`config.mk`:
```
export PLATFORM = asap7
export DESIGN_NAME = fifo_wr_front
export DESIGN_NICKNAME = d
export VERILOG_FILES = /design/src/rtl/fifo_wr_front.sv
export SDC_FILE = /design/constraint.sdc
export NUM_CORES = 1
export LEC_CHECK = 0
export ABC_AREA = 1
export BUFFER_PORTS_ARGS = -buffer_cell BUFx2_ASAP7_75t_R
export CORE_MARGIN = 1.2
export CORE_UTILIZATION = 55
export CORNER = TC
export CTS_CLUSTER_DIAMETER = 10
export CTS_CLUSTER_SIZE = 40
export DETAILED_ROUTE_END_ITERATION = 10
export PLACE_DENSITY = 0.79
export SYNTH_ARGS = -nofsm -noshare
export SYNTH_HDL_FRONTEND = slang
export SYNTH_SLANG_ARGS = --single-unit
export TNS_END_PERCENT = 50
```
`constraint.sdc`:
```
# times in ps, capacitances in fF
create_clock -name wr_clk_wr -period 531 [get_ports wr_clk_wr]
set_clock_uncertainty 10 [all_clocks]
set_input_delay 53.1 -clock wr_clk_wr [delete_from_list [all_inputs] [get_ports wr_clk_wr]]
set_output_delay 53.1 -clock wr_clk_wr [all_outputs]
set_load 10 [all_outputs]
```
`src/rtl/fifo_wr_front.sv`:
```
// RX async FIFO write front end: 2-entry skid buffer, paced pushes, rd-pointer sync, drop counter.
// Latency rx_valid_wr -> wr_inc_wr is 2 cycles; while full_wr is high the buffer fills, then bytes are dropped.
module fifo_wr_front #(
    parameter int DATA_WIDTH  = 8,
    parameter int PTR_WIDTH   = 4,
    parameter int SYNC_STAGES = 2,
    parameter int DROP_ON_ERR = 1,
    parameter int CNT_WIDTH   = 8
) (
    input  logic                  wr_clk_wr,
    input  logic                  wr_rst_wr,
    input  logic [DATA_WIDTH-1:0] rx_data_wr,
    input  logic                  rx_valid_wr,
    input  logic                  rx_err_wr,
    input  logic [PTR_WIDTH-1:0]  rd_ptr_gray,
    output logic [PTR_WIDTH-1:0]  wq2_rptr_wr,
    input  logic                  full_wr,
    output logic                  wr_inc_wr,
    output logic [DATA_WIDTH-1:0] wr_data_wr,
    output logic [1:0]            buf_level_wr,
    output logic [CNT_WIDTH-1:0]  ovf_cnt_wr,
    output logic                  ovf_flag_wr,
    input  logic                  ovf_clr_wr
);

    typedef enum logic [1:0] {ST_IDLE, ST_PUSH, ST_GAP} state_t;

    localparam logic [CNT_WIDTH-1:0] CNT_MAX = '1;
    localparam logic [CNT_WIDTH-1:0] CNT_ONE = {{(CNT_WIDTH-1){1'b0}}, 1'b1};
    localparam logic                 ERR_DROP_EN = (DROP_ON_ERR != 0);

    state_t                state_q, state_d;
    logic                  wr_inc_q, wr_inc_d;
    logic [DATA_WIDTH-1:0] wr_data_q, wr_data_d;
    logic [DATA_WIDTH-1:0] buf_q [2];
    logic [DATA_WIDTH-1:0] buf_d [2];
    logic [1:0]            level_q, level_d;
    logic [CNT_WIDTH-1:0]  cnt_q, cnt_d;
    logic                  flag_q, flag_d;
    logic [PTR_WIDTH-1:0]  sync_q [SYNC_STAGES];

    logic pop, cand, accept, drop, wr_sel;

    // Plain flop chain: no logic between stages so each bit resolves independently.
    always_ff @(posedge wr_clk_wr or negedge wr_rst_wr) begin
        if (!wr_rst_wr) begin
            for (int i = 0; i < SYNC_STAGES; i++) sync_q[i] <= '0;
        end else begin
            sync_q[0] <= rd_ptr_gray;
            for (int i = 1; i < SYNC_STAGES; i++) sync_q[i] <= sync_q[i-1];
        end
    end

    // The PUSH/GAP dwell hides fifo_wr's registered pointer latency, so full_wr is trusted only in IDLE.
    always_comb begin
        state_d   = state_q;
        wr_inc_d  = 1'b0;
        wr_data_d = wr_data_q;
        pop       = 1'b0;
        case (state_q)
            ST_IDLE: begin
                if (level_q != 2'd0 && !full_wr) begin
                    wr_inc_d  = 1'b1;
                    wr_data_d = buf_q[0];
                    pop       = 1'b1;
                    state_d   = ST_PUSH;
                end
            end
            ST_PUSH: state_d = ST_GAP;
            ST_GAP:  state_d = ST_IDLE;
            default: state_d = ST_IDLE;
        endcase
    end

    assign cand   = rx_valid_wr && !(ERR_DROP_EN && rx_err_wr);
    assign accept = cand && (level_q != 2'd2 || pop);
    assign drop   = cand && !accept;
    // Tail slot after any same-edge pop has shifted the head out.
    assign wr_sel = pop ? (level_q == 2'd2) : (level_q == 2'd1);

    always_comb begin
        buf_d[0] = buf_q[0];
        buf_d[1] = buf_q[1];
        level_d  = level_q;
        if (pop) begin
            buf_d[0] = buf_q[1];
            level_d  = level_q - 2'd1;
        end
        if (accept) begin
            if (wr_sel) buf_d[1] = rx_data_wr;
            else        buf_d[0] = rx_data_wr;
            level_d = pop ? level_q : level_q + 2'd1;
        end
    end

    always_comb begin
        cnt_d  = cnt_q;
        flag_d = flag_q;
        if (ovf_clr_wr) begin
            cnt_d  = drop ? CNT_ONE : '0;
            flag_d = drop;
        end else if (drop) begin
            cnt_d  = (cnt_q == CNT_MAX) ? cnt_q : cnt_q + CNT_ONE;
            flag_d = 1'b1;
        end
    end

    always_ff @(posedge wr_clk_wr or negedge wr_rst_wr) begin
        if (!wr_rst_wr) begin
            state_q   <= ST_IDLE;
            wr_inc_q  <= 1'b0;
            wr_data_q <= '0;
            buf_q[0]  <= '0;
            buf_q[1]  <= '0;
            level_q   <= 2'd0;
            cnt_q     <= '0;
            flag_q    <= 1'b0;
        end else begin
            state_q   <= state_d;
            wr_inc_q  <= wr_inc_d;
            wr_data_q <= wr_data_d;
            buf_q[0]  <= buf_d[0];
            buf_q[1]  <= buf_d[1];
            level_q   <= level_d;
            cnt_q     <= cnt_d;
            flag_q    <= flag_d;
        end
    end

    assign wq2_rptr_wr  = sync_q[SYNC_STAGES-1];
    assign wr_inc_wr    = wr_inc_q;
    assign wr_data_wr   = wr_data_q;
    assign buf_level_wr = level_q;
    assign ovf_cnt_wr   = cnt_q;
    assign ovf_flag_wr  = flag_q;

endmodule

```
==> reports/metrics.yaml, run 1 <==
run_status:
  status: "finished clean"
drt:
  drt_wl_total_um: 508
  drt-initial-drc-count: 41
  wire_per_inst_um: 1.22
  route.detailed.drc: 0
  via_per_inst: 5.29
  ant_nets: 0
  first_pass_iters: 2
  vias: 2213
sta:
  hold_viol: 0
  post-route-period-util_pct: 63.8
  maxSlewHeadroom_pct: 37.9
  rsz0062_at_grt: "false"
  drv_slew: 0
  finalCriticalPeriod_ps: 339
  setup_viol_count_final: 0
  tightest_slew_ps: 199
  setup_slack_ps: 192
  tns_ps: 0
  timing.fmax_ghz: 2.95
worst_setup_path:
  path_max_fanout: 25
  crit_chain: "AOI21x1 -> NAND2x1 -> OR2x2 -> AOI21x1 -> NOR2x1 -> NAND2x1"
  slowest_stage: "DFFASRHQNx1"
  cp_slowest_stage_delay_ps: 94
  cp.arrival_ps: 369
  required_ps: 562
  startpoint_type: "flop"
  end_kind: "flop"
  path_class: "flop to flop"
hold_path:
  hp-class: "primary input to flop"
placed_design:
  gp_congestion: 0.544
  dp.cells: 393
  dp_slack_ps: 197
  placed_area_um2: 42.4
  port_buffers: 41
  dp_hpwl_um: 394
power_and_ir_drop:
  switching_share_pct: 48.8
  power.switching_uw: 219
  leakagePower_nw: 27.3
  p_per_area_nw_per_um2: 10100
  power_frac_clock_pct: 11.1
  peakVddDrop_uv: 2160
  total_power_uw: 448
  pwr-share-comb_pct: 52.7
  intPower_uw: 229
  seqPwrFrac_pct: 36.2
layout:
  antenna_cells: 0
  final_cell_mix: "BUFx2 (63), INVx1 (47), DFFASRHQNx1 (46), TIEHIx1 (46), NAND2x1 (34)"
  final_common_cell: "BUFx2"
  drive_gt1_share_pct: 26.1
  layout-area-overhead-vs-synth_pct: 21.0
  multi_input_area_um2: 15.9
  design_area_um2: 44.3
  fillers: 362
  final_cells: 418
  final_nets: 377
  seq_area_um2: 17.4
die:
  start_util_pct: 57.7
  io-pin-count: 42
  die_w_um: 10.6
  die_area_um2: 111
  die_h_um: 10.6
  rows: 29
  core-area_um2: 63.4
yosys:
  syn-cell-area_um2: 36.6
  yosys_warnings: 1
  synth_top_area_cell: "DFFASRHQNx1"
  synthTopCellsByArea: "DFFASRHQNx1 (48%), NAND2x1 (8.1%), NOR2x1 (7.9%)"
  syn-instance-count: 258
  seq_area_frac_synth_pct: 47.6
  yosysTopAreaCellShare_pct: 47.6
  synth.ff_latch_count: 46
  synth_cell_types: 24
  syn-mean-instance-area_um2: 0.142
clocking:
  htree_levels: 2
  root_buffer: "BUFx2"
  cts_tree: "done"
  numClockSinks: 46
  cts_resized: 0
  clk_latency_ps: 57
  cts.path.max_buffers: 2
  clkTransAtPathRegs_ps: 45
  cts_made_buffers: 5
global_route:
  m2_usage_pct: 13.1
  busiest_layer: "M2"
  grt_max_degree: 47
  use_m4_pct: 2.03
  grtUsageTotal_pct: 6.08
  grt_pass1_wl_um: 895
  grt_pass1_vias: 2106
  overflow: 0
  grt_util_m3_pct: 12.3
run:
  maxCapViolations: 0
==> power groups by stage <==
stage	registers (mW)	logic (mW)	clock network, mW
after global routing	0.165	0.248	0.0537
after detailed placement	0.166	0.236	0
after CTS	0.162	0.239	0.0510
after global placement	0.166	0.234	0
final	0.162	0.237	0.0497
after floorplan	0.164	0.210	0
==> cell families after synthesis <==
family                 after synthesis  share of synthesized area [%]
XOR/XNOR                             5                           2.19
AO/OA/AOI/OAI                       48                           14.4
AND/OR/NAND/NOR                     98                           27.0
other                                1                          0.120
buffers and inverters               60                           8.69
flip-flops                          46                           47.6
==> stage by stage <==
| stage | hold WS, ps | util [%] |
|---|---|---|
| after floorplan | 21.9 | - |
| after global placement | 37.0 | 66.8 |
| after detailed placement | 37.0 | 66.8 |
| after CTS | 9.11 | 69.8 |
| after global routing | 5.42 | 69.8 |
| final | 11.1 | 69.8 |
==> worst paths after layout <==
kind | from | end | slack (ps) | depth (start not counted)
setup / recovery | buf_level_wr[1]$_DFFE_PN0P_ | buf_q[15]$_DFF_PN0_ | 192 | 6
hold / removal | rd_ptr_gray[1] | sync_q[5]$_DFF_PN0_ | 11 | 3
setup reg to reg | buf_level_wr[1]$_DFFE_PN0P_ | buf_q[15]$_DFF_PN0_ | 192 | 6
hold reg to reg | sync_q[4]$_DFF_PN0_ | wq2_rptr_wr[0]$_DFF_PN0_ | 34 | 1
max in group asynchronous | wr_rst_wr | sync_q[7]$_DFF_PN0_ | 452 | 1
min in group asynchronous | wr_rst_wr | buf_q[6]$_DFFE_PN0P_ | 13 | 1
==> synthesized netlist by cell type (all sizes together) <==
cell type / count
DFFASRHQN: 46
NOR2: 34
NOR3: 9
NAND3: 2
OAI21: 17
NAND2: 38
XOR2: 5
AND3: 2
BUF: 9
OA21: 1
INV: 51
OR2: 8
AND2: 5
TIEHI: 1
AO21: 11
AOI21: 19
==> flip-flops by register name, indices dropped and copies added (netlist names) <==
signal / flops
buf_level_wr: 2
buf_q: 16
ovf_cnt_wr: 8
ovf_flag_wr: 1
state_q: 2
sync_q: 4
wq2_rptr_wr: 4
wr_data_wr: 8
wr_inc_wr: 1
==> worst max-delay path, delay by kind of cell, from the launching register on <==
kind            cells  cell delay [ps]
compound gates      2               59
flops               1               93
simple gates        4              153
==> final cells by class <==
| class | instances | area share, % |
|---|---|---|
| well taps | 58 | 3.82 |
| flip-flops and latches | 46 | 39.4 |
| repair buffers | 58 | 9.55 |
| clock inverters | 3 | 0.691 |
| multi-input cells | 151 | 36.0 |
| inverters | 51 | 5.20 |
| tie cells | 46 | 4.54 |
| clock buffers | 5 | 0.823 |
==> what timing repair did <==
action | 4_1_cts | 5_1_grt
hold buffers | 17 | 0
setup buffers | 0 | 0
endpoints found under the hold margin | 15 | 0
==> metal layers <==
metal  wire length [µm]  vias up
M5                   21        0
M6                    0        0
M7                    0        -
M4                   32       25
M3                  250       90
M1                    -      929
M2                  204     1169
Note: power is estimated with default switching activity, not from simulation.
==> inputs of run 2 (changes only) <==
--- a/config.mk
+++ b/config.mk
@@ -5,15 +5,15 @@
 export SDC_FILE = /design/constraint.sdc
 export NUM_CORES = 1
 export LEC_CHECK = 0
-export ABC_AREA = 1
+export ABC_AREA = 0
 export BUFFER_PORTS_ARGS = -buffer_cell BUFx2_ASAP7_75t_R
 export CORE_MARGIN = 1.2
-export CORE_UTILIZATION = 55
+export CORE_UTILIZATION = 51
 export CORNER = TC
 export CTS_CLUSTER_DIAMETER = 10
 export CTS_CLUSTER_SIZE = 40
 export DETAILED_ROUTE_END_ITERATION = 10
-export PLACE_DENSITY = 0.79
+export PLACE_DENSITY = 0.78
 export SYNTH_ARGS = -nofsm -noshare
 export SYNTH_HDL_FRONTEND = slang
 export SYNTH_SLANG_ARGS = --single-unit
==> constraint.sdc (replaced) <==
# times in ps, capacitances in fF
create_clock -name wr_clk_wr -period 310 [get_ports wr_clk_wr]
set_clock_uncertainty 10 [all_clocks]
set_input_delay 31 -clock wr_clk_wr [delete_from_list [all_inputs] [get_ports wr_clk_wr]]
set_output_delay 31 -clock wr_clk_wr [all_outputs]
set_load 10 [all_outputs]
==> reports/metrics.yaml, run 2 <==
power_and_ir_drop:
  pwr-share-comb_pct: 51.8
  power_frac_clock_pct: 10.6
  switching_share_pct: 42.6
  leakagePower_nw: 25.8
  peakVddDrop_uv: 4310
  intPower_uw: 426
  p_per_area_nw_per_um2: 18300
  power.switching_uw: 316
  seqPwrFrac_pct: 37.6
yosys:
  synthTopCellsByArea: "DFFASRHQNx1 (56%), INVx1 (4.9%), AO21x1 (4.7%)"
  async_flop_share_pct: 100
  synth_cell_types: 27
  synth_top_flop_cell: "DFFASRHQNx1"
  seq_area_frac_synth_pct: 55.7
  syn-cell-area_um2: 31.3
  yosysTopAreaCellShare_pct: 55.7
  syn-mean-instance-area_um2: 0.156
  synth_top_area_cell: "DFFASRHQNx1"
  synth.ff_latch_count: 46
  syn-instance-count: 201
  synthTopCellsByCount: "DFFASRHQNx1 (46), INVx1 (35), AO21x1 (17)"
  synth.most_common_cell: "DFFASRHQNx1"
  yosys_warnings: 1
global_route:
  grtUsageTotal_pct: 6.83
  grt_max_degree: 47
  grt_pass1_vias: 2061
  grt_pass1_wl_um: 908
  overflow: 0
die:
  core-area_um2: 58.8
  die_h_um: 10.2
  start_util_pct: 53.3
  die_w_um: 10.2
  io-pin-count: 42
  die_area_um2: 105
  rows: 28
sta:
  hold_viol: 0
  rsz0062_at_grt: "false"
  setup_viol_count_final: 0
  drv_slew: 0
  timing.fmax_ghz: 3.36
  tightest_slew_ps: 192
  maxSlewHeadroom_pct: 40.1
  post-route-period-util_pct: 96.0
  tns_ps: 0
  finalCriticalPeriod_ps: 298
run:
  maxCapViolations: 0
drt:
  ant_nets: 0
  route.detailed.drc: 0
  drt-initial-drc-count: 82
  drt_wl_total_um: 526
  wire_per_inst_um: 1.38
  via_per_inst: 5.64
  first_pass_iters: 4
  vias: 2148
placed_design:
  gp_congestion: 0.509
  dp_hpwl_um: 374
  port_buffers: 41
clocking:
  root_buffer: "BUFx2"
  clk_latency_ps: 56
  cts_tree: "done"
  htree_levels: 2
  cts.path.max_buffers: 2
  numClockSinks: 46
  clkTransAtPathRegs_ps: 41
  cts_made_buffers: 5
worst_setup_path:
  startpoint_type: "flop"
  critical_path.top_delay_family: "simple AND/OR/NAND/NOR gates"
  cp.arrival_ps: 341
  regToRegSetupSlack_ps: 12
  end_kind: "flop"
  path_buf_inv: 2
  slowest_stage: "DFFASRHQNx1"
  path_class: "flop to flop"
  crit_chain: "AND2x2 -> OR4x2 -> INVx4 -> BUFx3 -> AOI211x1 -> AO21x1"
  cp_slowest_stage_delay_ps: 69
  required_ps: 353
  path_max_fanout: 25
hold_path:
  hp-class: "primary input to flop"
run_status:
  status: "finished clean"
layout:
  layout-area-overhead-vs-synth_pct: 29.5
  regMostFlops: "buf_q"
  final_util_pct: 69.0
  largest_reg_flops: 16
  final_common_cell: "BUFx2"
  antenna_cells: 0
  final_nets: 342
  drive_gt1_share_pct: 40.0
  final_cell_mix: "BUFx2 (80), DFFASRHQNx1 (46), TIEHIx1 (46)"
==> run 2: cell types whose count changed after synthesis, moves of 6 or more <==
cell,before,now
AOI211x1,0,8
OA21x2,1,9
NOR3x1,9,0
NOR2x1,33,3
INVx1,47,35
NAND2x1,34,12
AO21x1,11,17
AND2x2,2,16
AOI21x1,19,8
OAI21x1,17,4
==> run 2: timing repair <==
item / in CTS / in global routing
gates resized for setup: 0 / 0
setup endpoints to repair: 7 / 0
setup buffers: 1 / 0
endpoints found under the hold margin: 24 / 1
hold buffers: 32 / 1
==> run 2: worst reg2reg max path: stages (launching register included) <==
cell	delay, ps
DFFASRHQNx1	69
AND2x2	27
OR4x2	60
INVx4	16
BUFx3	46
AOI211x1	40
AO21x1	27
==> run 2: worst paths after layout <==
kind / start / depth (start not counted) / end
hold reg to reg: sync_q[5]$_DFF_PN0_ / 1 / wq2_rptr_wr[1]$_DFF_PN0_
min in group asynchronous: wr_rst_wr / 2 / wr_inc_wr$_DFF_PN0_
setup / recovery: buf_level_wr[1]$_DFFE_PN0P_ / 6 / buf_q[12]$_DFF_PN0_
hold / removal: rd_ptr_gray[3] / 4 / sync_q[7]$_DFF_PN0_
max in group asynchronous: wr_rst_wr / 2 / ovf_flag_wr$_DFFE_PN0P_
setup reg to reg: buf_level_wr[1]$_DFFE_PN0P_ / 6 / buf_q[12]$_DFF_PN0_
==> run 2: final cells by class <==
class / count / area (µm²)
fillers: 330 / 18.2
well taps: 56 / 1.63
multi-input cells: 106 / 11.1
clock inverters: 2 / 0.160
repair buffers: 82 / 6.09
flip-flops and latches: 46 / 17.4
tie cells: 46 / 2.01
inverters: 37 / 1.69
clock buffers: 6 / 0.437
==> run 2: cells by family (layout without fill, tap and decap cells) <==
kind of cell	count (synthesis)	count (layout)	share of synthesized area, %
DFF	46	46	55.7
and+or+nand+nor	51	51	14.9
other	1	46	0.140
AOI/OAI and AO/OA	51	51	18.5
xor gates and xnor gates	4	4	2.05
buffers and inverters	48	127	8.75
==> run 2: layer usage <==
metal / track usage (%) / share of wire [%] / routed length (µm) / up-vias
M1: - / - / - / 845
M5: 2.73 / 5.1 / 27 / 0
M3: 13.3 / 48 / 255 / 106
M2: 14.9 / 36 / 191 / 1170
M4: 2.75 / 9.9 / 52 / 27
M6: 0 / 0 / 0 / 0
M7: 0 / 0 / 0 / -
==> run 2: power groups by stage <==
stage | combinational, mW | sequential [mW] | clock, mW
6_report | 0.385 | 0.279 | 0.0787
5_1_grt | 0.403 | 0.283 | 0.0852
4_1_cts | 0.386 | 0.278 | 0.0797
3_5_place_dp | 0.374 | 0.287 | 0
3_3_place_gp | 0.370 | 0.286 | 0
2_1_floorplan | 0.317 | 0.285 | 0
==> run 2: stage by stage <==
stage | total power, mW | worst slack (ps) | hold WS [ps] | instance area [µm²] | instances
after floorplan | 0.602 | 3.65 | -0.163 | 33.3 | 246
after global placement | 0.655 | 4.07 | 26.4 | 37.5 | 339
after detailed placement | 0.661 | -2.87 | 26.5 | 37.5 | 339
after CTS | 0.744 | 15.7 | 0.00901 | 40.5 | 380
after global routing | 0.771 | 6.25 | 4.29 | 40.6 | 381
final | 0.743 | 12.4 | 8.57 | 40.6 | 381
